==> src/rtl/serializer10bit_tx.sv <==
// rtl/serializer10bit_tx.sv - framed LSB-first 10-bit parallel-to-serial transmitter
//
// Accepts a 10-bit word on a load/ready handshake and sends it on ser_out as
// start bit, 10 data bits (LSB first), optional even-parity bit, stop bit.
// Each serial bit lasts DIV clocks (1..255). All outputs are registered.
//
// Optional feature macro: SER10_PARITY_EN (adds PAR state and parity bit).
//
// Ports:
//   clk     - system clock, rising edge
//   rst_n   - asynchronous active-low reset
//   d_in    - parallel word, sampled on acceptance (load & ready)
//   load    - word-valid strobe
//   ready   - high in IDLE only
//   ser_out - serial line, idles high
//   busy    - high from first start-bit clock to last stop-bit clock
//   done    - one-clock pulse on the clock the block returns to IDLE

module serializer10bit_tx #(
   parameter int DIV = 4
) (
   input  logic       clk,
   input  logic       rst_n,
   input  logic [9:0] d_in,
   input  logic       load,
   output logic       ready,
   output logic       ser_out,
   output logic       busy,
   output logic       done
);

   localparam int DW = (DIV > 1) ? $clog2(DIV) : 1;
   localparam logic [DW-1:0] DIV_LAST = DW'(DIV - 1);

`ifdef SER10_PARITY_EN
   typedef enum logic [2:0] {IDLE, START, DATA, PAR, STOP} state_t;
`else
   typedef enum logic [1:0] {IDLE, START, DATA, STOP} state_t;
`endif

   state_t        state, state_n;
   logic [9:0]    shreg, shreg_n;
   logic [3:0]    bit_cnt, bit_cnt_n;
   logic [DW-1:0] div_cnt, div_cnt_n;
   logic          bit_end;
   logic          ser_out_n, ready_n, busy_n, done_n;

`ifdef SER10_PARITY_EN
   // Parity is taken from the word at capture time because the shift
   // register is consumed as the data bits go out.
   logic par_bit;

   always_ff @(posedge clk or negedge rst_n) begin
      if (!rst_n)
         par_bit <= 1'b0;
      else if (state == IDLE && load)
         par_bit <= ^d_in;
   end
`endif

   assign bit_end = (div_cnt == DIV_LAST);

   always_ff @(posedge clk or negedge rst_n) begin
      if (!rst_n) begin
         state   <= IDLE;
         shreg   <= '0;
         bit_cnt <= '0;
         div_cnt <= '0;
         ser_out <= 1'b1;
         ready   <= 1'b1;
         busy    <= 1'b0;
         done    <= 1'b0;
      end else begin
         state   <= state_n;
         shreg   <= shreg_n;
         bit_cnt <= bit_cnt_n;
         div_cnt <= div_cnt_n;
         ser_out <= ser_out_n;
         ready   <= ready_n;
         busy    <= busy_n;
         done    <= done_n;
      end
   end

   always_comb begin
      state_n   = state;
      shreg_n   = shreg;
      bit_cnt_n = bit_cnt;
      div_cnt_n = div_cnt;
      case (state)
         IDLE: begin
            if (load) begin
               shreg_n   = d_in;
               bit_cnt_n = '0;
               div_cnt_n = '0;
               state_n   = START;
            end
         end
         START: begin
            if (bit_end) begin
               div_cnt_n = '0;
               state_n   = DATA;
            end else begin
               div_cnt_n = div_cnt + DW'(1);
            end
         end
         DATA: begin
            if (bit_end) begin
               div_cnt_n = '0;
               shreg_n   = shreg >> 1;
               if (bit_cnt == 4'd9) begin
                  bit_cnt_n = '0;
`ifdef SER10_PARITY_EN
                  state_n   = PAR;
`else
                  state_n   = STOP;
`endif
               end else begin
                  bit_cnt_n = bit_cnt + 4'd1;
               end
            end else begin
               div_cnt_n = div_cnt + DW'(1);
            end
         end
`ifdef SER10_PARITY_EN
         PAR: begin
            if (bit_end) begin
               div_cnt_n = '0;
               state_n   = STOP;
            end else begin
               div_cnt_n = div_cnt + DW'(1);
            end
         end
`endif
         STOP: begin
            if (bit_end) begin
               div_cnt_n = '0;
               state_n   = IDLE;
            end else begin
               div_cnt_n = div_cnt + DW'(1);
            end
         end
         default: state_n = IDLE;
      endcase
   end

   // Outputs are decoded from the next state so the registered values line
   // up with the state they describe, with no path from load/d_in to a pin.
   always_comb begin
      ser_out_n = 1'b1;
      case (state_n)
         START:   ser_out_n = 1'b0;
         DATA:    ser_out_n = shreg_n[0];
`ifdef SER10_PARITY_EN
         PAR:     ser_out_n = par_bit;
`endif
         default: ser_out_n = 1'b1;
      endcase
      ready_n = (state_n == IDLE);
      busy_n  = (state_n != IDLE);
      done_n  = (state == STOP) && (state_n == IDLE);
   end

endmodule

==> config.mk <==
export PLATFORM = ihp-sg13g2
export DESIGN_NAME = serializer10bit_tx
export DESIGN_NICKNAME = d
export VERILOG_FILES = /design/src/rtl/serializer10bit_tx.sv
export SDC_FILE = /design/constraint.sdc
export NUM_CORES = 1
export LEC_CHECK = 0
export BUFFER_PORTS_ARGS = -buffer_cell sg13g2_buf_2
export CAP_MARGIN = 5
export CORE_UTILIZATION = 45
export DETAILED_ROUTE_END_ITERATION = 8
export GPL_ROUTABILITY_DRIVEN = 1
export PLACE_DENSITY_LB_ADDON = 0.12
export SLEW_MARGIN = 10
export SYNTH_ARGS = -nofsm -noshare
export SYNTH_HDL_FRONTEND = slang
export SYNTH_SLANG_ARGS = --single-unit
==> constraint.sdc <==
create_clock -name clk -period 2.2 [get_ports clk]
set_clock_uncertainty 0.15 [all_clocks]
set_input_delay 0.44 -clock clk [delete_from_list [all_inputs] [get_ports clk]]
set_output_delay 0.44 -clock clk [all_outputs]
set_load 0.01 [all_outputs]
# Word level (Yosys, flattened, before mapping)
# Index checks and enable logic that the tools add are counted.
# W data, S select, Z words.
# totals
output_inout_bits	4
input_bits	13
word_cells	44
regBits	22
# classes
n_eq_ne	9
n_mux	17
n_reduce_logical	7
add_sub_neg	2
# op_table
op	n
$mux W10	2
$pmux W10 S2	1
$mux W2	7
$mux W4	3
$eq A2 B2 Y1 const B	4
$pmux W2 S4	1
$pmux W4 S2	1
$add A4 B1 Y4 const B	1
$eq A2 B1 Y1 const B	2
$eq A4 B4 Y1 const B	1
$logic_not A2 Y1	2
$ne A2 B2 Y1 const B	2
$pmux W2 S2	1
$reduce_bool A2 Y1	2
$reduce_and A3 Y1	1
$reduce_or A3 Y1	1
$add A2 B1 Y2 const B	1
$pmux W1 S2	1
$logic_and A1 B1 Y1	1

# Depth between registers and ports, before layout
# Gate-level depths: netlist (run 1).
# logic_depth
ltp_word	6
mapped_depth	6
ltp_nobuf	4

# Least setup slack after synthesis (run 1)
# OpenSTA, ideal clock, no wires.
# synth_timing
path_type	input -> register
start	input port load
end	register ser_out
path_slack_ns	1.063
required_time_ns	1.933
cell_stages	4
arrival_ns	0.869
setup_ns	0.117
path_buffers	1
cell_sequence	and2_1 > buf_2 > a221oi_1 > a21o_1
# synth_between
elab_chain_len	4
elab_cells_between_ends	7
classes_between	2 x eq/ne; 5 x mux
# synth_rtl
item	line_no	rtl
from (decl)	25	input logic load,
$mux W2	92	if (load) begin
$pmux W2 S4	90	case (state)
$eq A2 B2 Y1 / $eq A2 B1 Y1 (equally long branches)	151	case (state_n)
$pmux W1 S2 (*)	151	
to (signal assigned)	78	ser_out <= ser_out_n;
to (decl)	27	output logic ser_out,
# Every way passes the cells marked *; elsewhere a longest branch is shown, timed or not. The select of a mux whose other input is x is not followed.
# A chain may end at the register's enable or synchronous reset.

# Final worst setup path (run 1)
# layout_timing
start	register state[1]
end	register ser_out
# layout_between
elab_chain_len	5
elab_cells_between_ends	14
classes_between	5 x eq/ne; 8 x mux; 1 x reduce/logical
# layout_rtl
item	line_no	rtl
from (decl)	41	state_t state, state_n;
from (signal assigned)	74	state <= state_n;
$mux W2	111	if (bit_cnt == 4'd9) begin
$mux W2	108	if (bit_end) begin
$pmux W2 S4	90	
$eq A2 B2 Y1 / $eq A2 B1 Y1 (equally long branches)	151	
$pmux W1 S2 (*)	151	
# Every way passes the cells marked *; elsewhere a longest branch is shown, timed or not.

==> results of run 1 <==
==> registers in the layout (all words and copies together) (netlist names) <==
signal	flops
shreg	10
bit_cnt	4
div_cnt	2
state	2
busy	1
done	1
ready	1
ser_out	1
==> power breakdown <==
group	internal, mW	switching, mW
sequential	0.519	0
clock	0.0481	0.0795
combinational	0.00614	0.00740
total	0.574	0.0869
==> layer usage <==
| metal | vias to the layer above | global-route usage [%] |
|---|---|---|
| Metal2 | 321 | 11.45 |
| Metal5 | - | 0 |
| Metal4 | 0 | 0 |
| Metal3 | 11 | 7.701 |
| Metal1 | 409 | - |
==> worst register-to-register path: stages, from the launching register on <==
cell	delay (ns)
dfrbpq_1	0.27
nor2b_2	0.17
a22oi_1	0.15
a221oi_1	0.21
a21o_1	0.15
==> per-stage QoR <==
step	power, mW	hold WS [ns]	instances	worst slack (ns)
after CTS	0.6652	0.1638	125	0.9875
final	0.6606	0.1638	125	0.9897
after detailed placement	0.5416	0.1430	118	0.8896
after global routing	0.6811	0.1789	125	0.8704
after global placement	0.5414	0.1400	118	0.9137
after floorplan	0.5281	0.1273	100	1.063
==> worst paths after layout <==
path                            startpoint          to
worst min-delay path              shreg[2]    shreg[2]
max in group asynchronous            rst_n  bit_cnt[1]
worst max register to register    state[1]     ser_out
min in group asynchronous            rst_n        busy
worst min register to register    shreg[2]    shreg[2]
worst max-delay path              state[1]     ser_out
==> cells in the final DEF, fill, tap and decap left out <==
master and n:
dfrbpq_1 22, buf_2 21, inv_1 14, o21ai_1 13, a22oi_1 10, buf_1 5
nor2b_1 4, a21oi_1 4, and2_1 3, nor3_1 3, a21o_1 3, nand2_1 3
nor2_1 3, nor2_2 2, nand3_1 2, xnor2_1 2, or2_1 2, nor2b_2 1
nand2_2 1, nand2b_2 1, a221oi_1 1, nand4_1 1, and3_1 1, nor4_1 1
nand2b_1 1, mux2_2 1
==> logic make-up (layout without fill, tap and decap cells) <==
| logic type | after synthesis | in the layout | synth area share, % |
|---|---|---|---|
| xor+xnor | 2 | 2 | 1.592 |
| compound gates | 31 | 31 | 17.30 |
| simple gates | 29 | 29 | 15.03 |
| mux | 1 | 1 | 1.095 |
| flops | 22 | 22 | 59.12 |
| buf+inv | 15 | 40 | 5.872 |
==> cell type report <==
cell class	instances	area [um2]
multi-input cells	63	638.7
inverters	12	65.32
flip-flops and latches	22	1078
clock buffers	5	45.36
clock inverters	2	10.89
repair buffers	21	181.4
fillers	225	1813
==> flow_summary.yaml, run 1 <==
global_routing:
  antenna_found_initial: 0
  grt_max_degree: 9
  grt_use_total_pct: 4.677
  grt_overflow: 0
  grt_pass1_wl_um: 4816
  grt_pass1_vias: 810
routing:
  wl_metal3_um: 1289
  vias: 741
  drcViolationCount: 0
  drt_wl_total_um: 2802
  wl_per_cell_um: 22.42
  wl_metal4_um: 52
  drt_pre_antenna_iters: 4
  viasPerCell: 5.928
  drtIter0Drc: 62
  ant_nets: 0
  wl_metal2_um: 1460
  topRoutingLayerUsed: "Metal4"
yosys:
  synth_common_cells: "22 x dfrbpq_1, 13 x o21ai_1, 12 x inv_1, 10 x a22oi_1"
  synthCells: 100
  yosys.cell_count.top_type: "dfrbpq_1"
  syn_area_per_cell_um2: 18.23
  synthDistinctLibCells: 26
  synth_nets: 113
  synth-main-ff-cell: "dfrbpq_1"
  yosys_warnings: 1
  ys_seq_elements: 22
  synth.yosys.seq_area_share_pct: 59.12
  synth_area_leaders: "dfrbpq_1 59%, o21ai_1 6.5%, a22oi_1 6.0%, inv_1 3.6%, a21o_1 2.1%"
  synth_top_cell_area_share_pct: 59.12
  synth_top_area_cell: "dfrbpq_1"
  netlist_area_um2: 1823
run:
  max_cap_violations: 0
min_path:
  min_path_type: "reg2reg"
  hold_depth: 2
timing:
  relSlewSlack_pct: 90.65
  setup_viol: 0
  min_period_ns: 1.210
  finalSetupTns_ns: 0
  finalHoldViolations: 0
  tightestPinTransition_ns: 0.2345
  max_freq_mhz: 826.2
  rsz0062_at_grt: "no"
  final_max_slew_viol_count: 0
  fin_crit_sh_pct: 55.01
  drv_fanout: 0
worst_setup_path:
  cp_data_arrival_time_ns: 1.14
  path_cells: "nor2b_2, a22oi_1, a221oi_1, a21o_1"
  critPathBufInv: 0
  crit_family: "compound AO/OA/AOI/OAI gates"
  setup.worst_path.class: "reg2reg"
  max_stage_delay_ns: 0.27
  crit_fanout: 7
  regToRegSetupSlack_ns: 0.99
  reg2regPathDepth: 4
  worstSetupStartpointType: "register"
  worst-path-stages: 4
  crit_slowest_cell: "dfrbpq_1"
  cp.required_ns: 2.13
  end_kind: "register"
die:
  fp.dieH_um: 98.66
  core.rowCount: 16
  coreArea_um2: 3832
  fp.dieArea_um2: 9733
  start_util_pct: 47.59
  die_w_um: 98.66
  ios: 17
  tap-cell-count: 0
clock_tree:
  cts_resized: 0
  htree_levels: 2
  postCtsSetupBuffers: 0
  clk_pin_slew_ns: 0.06
  ctsLongestPathBuffers: 2
  insertion_delay_ns: 0.19
  cts_tree: "done"
  cts-root-buf: "buf_2"
  clock-sinks: 22
  ctsHoldBuffers: 0
  cts_made_buffers: 5
pwr:
  power.density_nw_per_um2: 327.1
  leakagePower_nw: 121.5
  vdd_ir_drop_max_v: 0.002948
placement:
  dp_hpwl_um: 2120
  numPortBuffers: 16
  place_area_um2: 1963
  finalWeightedCongestion: 0.4587
final_layout:
  nets: 138
  n_antenna_cell: 0
  finalInstanceArea_um2: 2019
  final_util_pct: 52.70
  area_growth_pct: 10.75
  layout-drive-gt1-share_pct: 21.60
outcome:
  status: "finished, final reports clean"
Power figures use the tool's default switching activity.
==> run 2, diff against run 1 <==
==> constraint.sdc (replaced) <==
create_clock -name clk -period 1.1 [get_ports clk]
set_clock_uncertainty 0.15 [all_clocks]
set_input_delay 0.22 -clock clk [delete_from_list [all_inputs] [get_ports clk]]
set_output_delay 0.22 -clock clk [all_outputs]
set_load 0.01 [all_outputs]
==> run 2 against run 1 <==
Against the previous run:
- first-iteration DRC count is 24% lower
- flip-flop and latch count unchanged
- combinational power increased by 98%
- critical path depth rose by 1
- routed wire length up 7.3%
- register-to-register slack lost 0.94 ns
- die area unchanged
- highest routed layer unchanged
==> flow_summary.yaml, run 2 (same netlist as run 1, synthesis figures left out) <==
outcome:
  status: "finished, final reports clean"
timing:
  min_period_ns: 1.048
  relSlewSlack_pct: 93.59
  max_freq_mhz: 954.1
  fin_crit_sh_pct: 95.29
  final_max_slew_viol_count: 0
  tightestPinTransition_ns: 0.1608
  drv_fanout: 0
  rsz0062_at_grt: "yes"
  finalHoldViolations: 0
  setup_viol: 0
  fin_ws_ns: 0.05184
  fin_hold_ws_ns: 0.06037
final_layout:
  fill_cells: 229
  largest_reg_flops: 10
  layout-drive-gt1-share_pct: 30.43
  n_antenna_cell: 0
  area_growth_pct: 18.11
  multi_input_area_um2: 660.4
  top_register: "shreg"
  reg.largest.list: "shreg: 10 flops, bit_cnt: 4 flops"
  seqCellArea_um2: 1085
  nets: 151
  layout.cells.non_filler: 138
  finalInstanceArea_um2: 2154
  layout_commonest_cell: "buf_2"
  layout_common_cells: "27 x buf_2, 18 x dfrbpq_1, 14 x inv_1"
clock_tree:
  clock-sinks: 22
  insertion_delay_ns: 0.20
  ctsLongestPathBuffers: 2
  cts_made_buffers: 5
  cts-root-buf: "buf_2"
  clk_pin_slew_ns: 0.06
  cts_tree: "done"
  htree_levels: 2
worst_setup_path:
  setup.worst_path.class: "reg2reg"
  end_kind: "register"
  r2r_start: "div_cnt[0]"
  setup.worst_path.start: "div_cnt[0]"
  cp.required_ns: 1.03
  crit_family: "simple AND/OR/NAND/NOR gates"
  critPathBufInv: 1
  path_cells: "and2_2, nand4_1, buf_1, nand2_1, or2_1"
  worstSetupStartpointType: "register"
  cp_data_arrival_time_ns: 0.98
  max_stage_delay_ns: 0.23
  crit_fanout: 6
  crit_slowest_cell: "dfrbpq_2"
routing:
  drt_wl_total_um: 3007
  drcViolationCount: 0
  wl_per_cell_um: 21.79
  ant_nets: 0
  wl_metal2_um: 1581
  vias: 825
  topRoutingLayerUsed: "Metal4"
  wl_metal3_um: 1374
  viasPerCell: 5.978
  drtIter0Drc: 47
  drt_pre_antenna_iters: 4
  wl_metal4_um: 51
die:
  tap-cell-count: 0
  coreArea_um2: 3832
  fp.dieH_um: 98.66
  ios: 17
  fp.dieArea_um2: 9733
  start_util_pct: 47.59
  core.rowCount: 16
  die_w_um: 98.66
global_routing:
  grt_pass1_wl_um: 4960
  grt_overflow: 0
  antenna_found_initial: 0
  grt_pass1_vias: 890
  grt_use_total_pct: 4.766
  grt_max_degree: 9
pwr:
  internal-power_mw: 1.151
  p_clk_share_pct: 19.6
  power_mw: 1.330
  seqPwrFrac_pct: 78.4
  leakagePower_nw: 113.2
  switching_share_pct: 13.41
  netSwitchingPower_uw: 178.3
  combPwrFrac_pct: 2.0
  vdd_ir_drop_max_v: 0.002793
  power.density_nw_per_um2: 617.3
placement:
  numPortBuffers: 16
  finalWeightedCongestion: 0.4673
  place_inst: 128
  dp_hpwl_um: 2199
  dp_slack_ns: 0.03254
  place_area_um2: 2039
run:
  max_cap_violations: 0
min_path:
  min_path_type: "in2reg"
  hold_path_startpoint: "d_in[9]"
[run 2: cell count changes in the layout (fill, tap and decap cells not counted), sizes merged]
cell,change
buf,+13
[run 2: per-layer routing]
layer / vias up / global-route usage (%)
Metal2: 376 / 11.60
Metal4: 0 / 0
Metal1: 438 / -
Metal5: - / 0
Metal3: 11 / 7.894
[run 2: final cells by class]
cell class	count	area share, %
clock buffers	5	2.106
multi-input cells	63	30.67
flip-flops and latches	22	50.38
clock inverters	2	0.5055
inverters	12	3.033
repair buffers	34	13.31
[run 2: worst register-to-register path: cells and delay by family (launching register included)]
family,cells,stage delay [ns]
and+or+nand+nor,4,0.45
DFF,1,0.23
buffers and inverters,1,0.13
[run 2: timing repair]
action / 4_1_cts / 5_1_grt
endpoints found under the setup margin: 0 / 15
setup buffers: 0 / 3
gates resized for setup: 0 / 13
hold buffers: 0 / 0
[run 2: per-stage QoR]
stage | util [%] | TNS (ns)
2_1_floorplan | - | 0
3_3_place_gp | 53.22 | 0
3_5_place_dp | 53.22 | 0
4_1_cts | 54.69 | 0
5_1_grt | 56.20 | -0.01172
6_report | 56.20 | 0
[run 2: power by group through the flow]
| stage | sequential, mW | combinational, mW | clock (mW) |
|---|---|---|---|
| floorplan | 1.06 | 0.0000107 | 0 |
| global placement | 1.06 | 0.0268 | 0 |
| detailed placement | 1.06 | 0.0270 | 0 |
| CTS | 1.04 | 0.0272 | 0.274 |
| global route | 1.04 | 0.0299 | 0.303 |
| finish | 1.04 | 0.0267 | 0.261 |
[run 2: worst paths after layout]
kind	end	slack, ns	cells after the start
worst max-delay path	ready	0.05	5
worst min register to register	shreg[5]	0.16	2
max in group asynchronous	bit_cnt[1]	0.48	2
min in group asynchronous	shreg[1]	0.11	1
worst min-delay path	shreg[9]	0.06	2
worst max register to register	ready	0.05	5
==> run 3, diff against run 2 <==
--- a/config.mk
+++ b/config.mk
@@ -10,6 +10,7 @@
 export CORE_UTILIZATION = 45
 export DETAILED_ROUTE_END_ITERATION = 8
 export GPL_ROUTABILITY_DRIVEN = 1
+export GPL_TIMING_DRIVEN = 0
 export PLACE_DENSITY_LB_ADDON = 0.12
 export SLEW_MARGIN = 10
 export SYNTH_ARGS = -nofsm -noshare
==> run 3 against run 2 <==
Against the previous run:
- non-clock buffer count grew 10
- worst hold slack lost 0.0056 ns
- sequential power barely moved
- cell count up 7.2%
- flip-flop and latch count is the same
- global-route usage grew 0.13 points
- die area unchanged
- first-iteration DRC count grew 23%
- critical path depth up 1
- design area up 5.1%
- clock power about the same
- critical path type unchanged
- combinational power is 4% higher
==> flow_summary.yaml, run 3 (same netlist as run 1, synthesis figures left out) <==
outcome:
  status: "finished, final reports clean"
worst_setup_path:
  regToRegSetupSlack_ns: 0.04
  worstSetupStartpointType: "register"
  regToRegEndpoint: "ser_out"
  crit_fanout: 5
  cp.required_ns: 1.04
  end_kind: "register"
  reg2regPathDepth: 6
  crit_family: "flip-flops"
  max_stage_delay_ns: 0.22
  crit_path_end: "ser_out"
  worst-path-stages: 6
  setup.worst_path.start: "state[0]"
  r2r_start: "state[0]"
  critPathBufInv: 2
  cp_data_arrival_time_ns: 1.00
  crit_slowest_cell: "dfrbpq_2"
  path_cells: "buf_2, nand3_1, xnor2_1, buf_1, a21oi_1, a21o_1"
  setup.worst_path.class: "reg2reg"
routing:
  wl_metal4_um: 73
  viasPerCell: 5.601
  drt_wl_total_um: 3162
  wl_per_cell_um: 21.36
  drt_pre_antenna_iters: 4
  vias: 829
  wl_metal2_um: 1713
  drcViolationCount: 0
  drtIter0Drc: 58
  ant_nets: 0
  wl_metal3_um: 1375
timing:
  tightestPinTransition_ns: 0.2338
  finalHoldViolations: 0
  fin_crit_sh_pct: 96.60
  fin_hold_ws_ns: 0.05477
  final_max_slew_viol_count: 0
  setup_viol: 0
  fin_ws_ns: 0.03738
  min_period_ns: 1.063
  max_freq_mhz: 941.1
  rsz0062_at_grt: "yes"
  relSlewSlack_pct: 90.67
  drv_fanout: 0
final_layout:
  largest_reg_flops: 10
  top_register: "shreg"
  layout.cells.non_filler: 148
  layout-drive-gt1-share_pct: 25.68
  area_growth_pct: 24.18
  nets: 161
  final_util_pct: 59.09
  layout_common_cells: "24 x buf_2, 21 x buf_1, 18 x dfrbpq_1"
  n_antenna_cell: 0
  layout_commonest_cell: "buf_2"
  reg.largest.list: "shreg: 10 flops, bit_cnt: 4 flops"
pwr:
  netSwitchingPower_uw: 181.5
  leakagePower_nw: 110.4
  switching_share_pct: 13.62
  seqPwrFrac_pct: 78.2
  internal-power_mw: 1.151
  power.density_nw_per_um2: 588.5
  vdd_ir_drop_max_v: 0.004745
  combPwrFrac_pct: 2.1
  p_clk_share_pct: 19.7
global_routing:
  grt_pass1_wl_um: 4896
  grt_use_total_pct: 4.898
  use_metal2_pct: 12.32
  grt_pass1_vias: 830
  antenna_found_initial: 0
  gr-usage-metal4_pct: 0
  grt_use_metal3_pct: 7.817
  grt_overflow: 0
  grt-busiest-layer: "Metal2"
  grt_max_degree: 9
die:
  tap-cell-count: 0
  die_w_um: 98.66
  start_util_pct: 47.59
  ios: 17
  fp.dieArea_um2: 9733
  coreArea_um2: 3832
  fp.dieH_um: 98.66
  core.rowCount: 16
clock_tree:
  ctsHoldBuffers: 0
  ctsLongestPathBuffers: 2
  cts_made_buffers: 5
  cts-root-buf: "buf_2"
  insertion_delay_ns: 0.19
  htree_levels: 2
  clock-sinks: 22
  cts_tree: "done"
  clk_pin_slew_ns: 0.07
placement:
  dp_slack_ns: -0.1397
  finalWeightedCongestion: 0.4592
  place_inst: 122
  dp_hpwl_um: 2162
  numPortBuffers: 16
min_path:
  min_path_type: "in2reg"
run:
  max_cap_violations: 0
==> run 3: worst min-delay path by stage <==
stage / endpoint / cells after the start / startpoint / slack (ns)
after floorplan: shreg[2] / 2 / shreg[2] / 0.13
after global placement: shreg[8] / 2 / shreg[8] / 0.14
after detailed placement: shreg[1] / 2 / shreg[1] / 0.14
after CTS: shreg[9] / 2 / d_in[9] / 0.04
after global routing: shreg[9] / 2 / d_in[9] / 0.02
final: shreg[9] / 2 / d_in[9] / 0.05
==> run 3: per-stage QoR <==
step / area [um2] / total power, mW / TNS (ns)
finish: 2264 / 1.333 / 0
CTS: 2126 / 1.345 / 0
global route: 2264 / 1.375 / -0.1056
global placement: 1969 / 1.080 / -0.3876
detailed placement: 2012 / 1.083 / -1.199
floorplan: 1823 / 1.056 / 0
==> run 3: repair_timing <==
action	4_1_cts	5_1_grt
setup endpoints to repair	11	9
pin swaps	1	9
gates resized for setup	8	4
setup buffers	5	14
==> run 3: area by class of cell <==
type | instances | area [um2]
fillers | 213 | 1568
clock inverters | 2 | 10.89
flip-flops and latches | 22 | 1085
plain buffers | 3 | 56.25
clock buffers | 5 | 45.36
multi-input cells | 63 | 638.7
repair buffers | 41 | 362.9
inverters | 12 | 65.32
==> run 3: power by group through the flow <==
stage / logic [mW] / clock network, mW / registers [mW]
after global placement: 0.0244 / 0 / 1.06
after floorplan: 0.0000107 / 0 / 1.06
after CTS: 0.0281 / 0.276 / 1.04
final: 0.0279 / 0.263 / 1.04
after global routing: 0.0307 / 0.306 / 1.04
after detailed placement: 0.0277 / 0 / 1.06
==> run 3: per-layer routing <==
layer | vias up | part of all wire, %
Metal5 | - | 0
Metal4 | 0 | 2.3
Metal3 | 12 | 43
Metal2 | 356 | 54
Metal1 | 461 | -
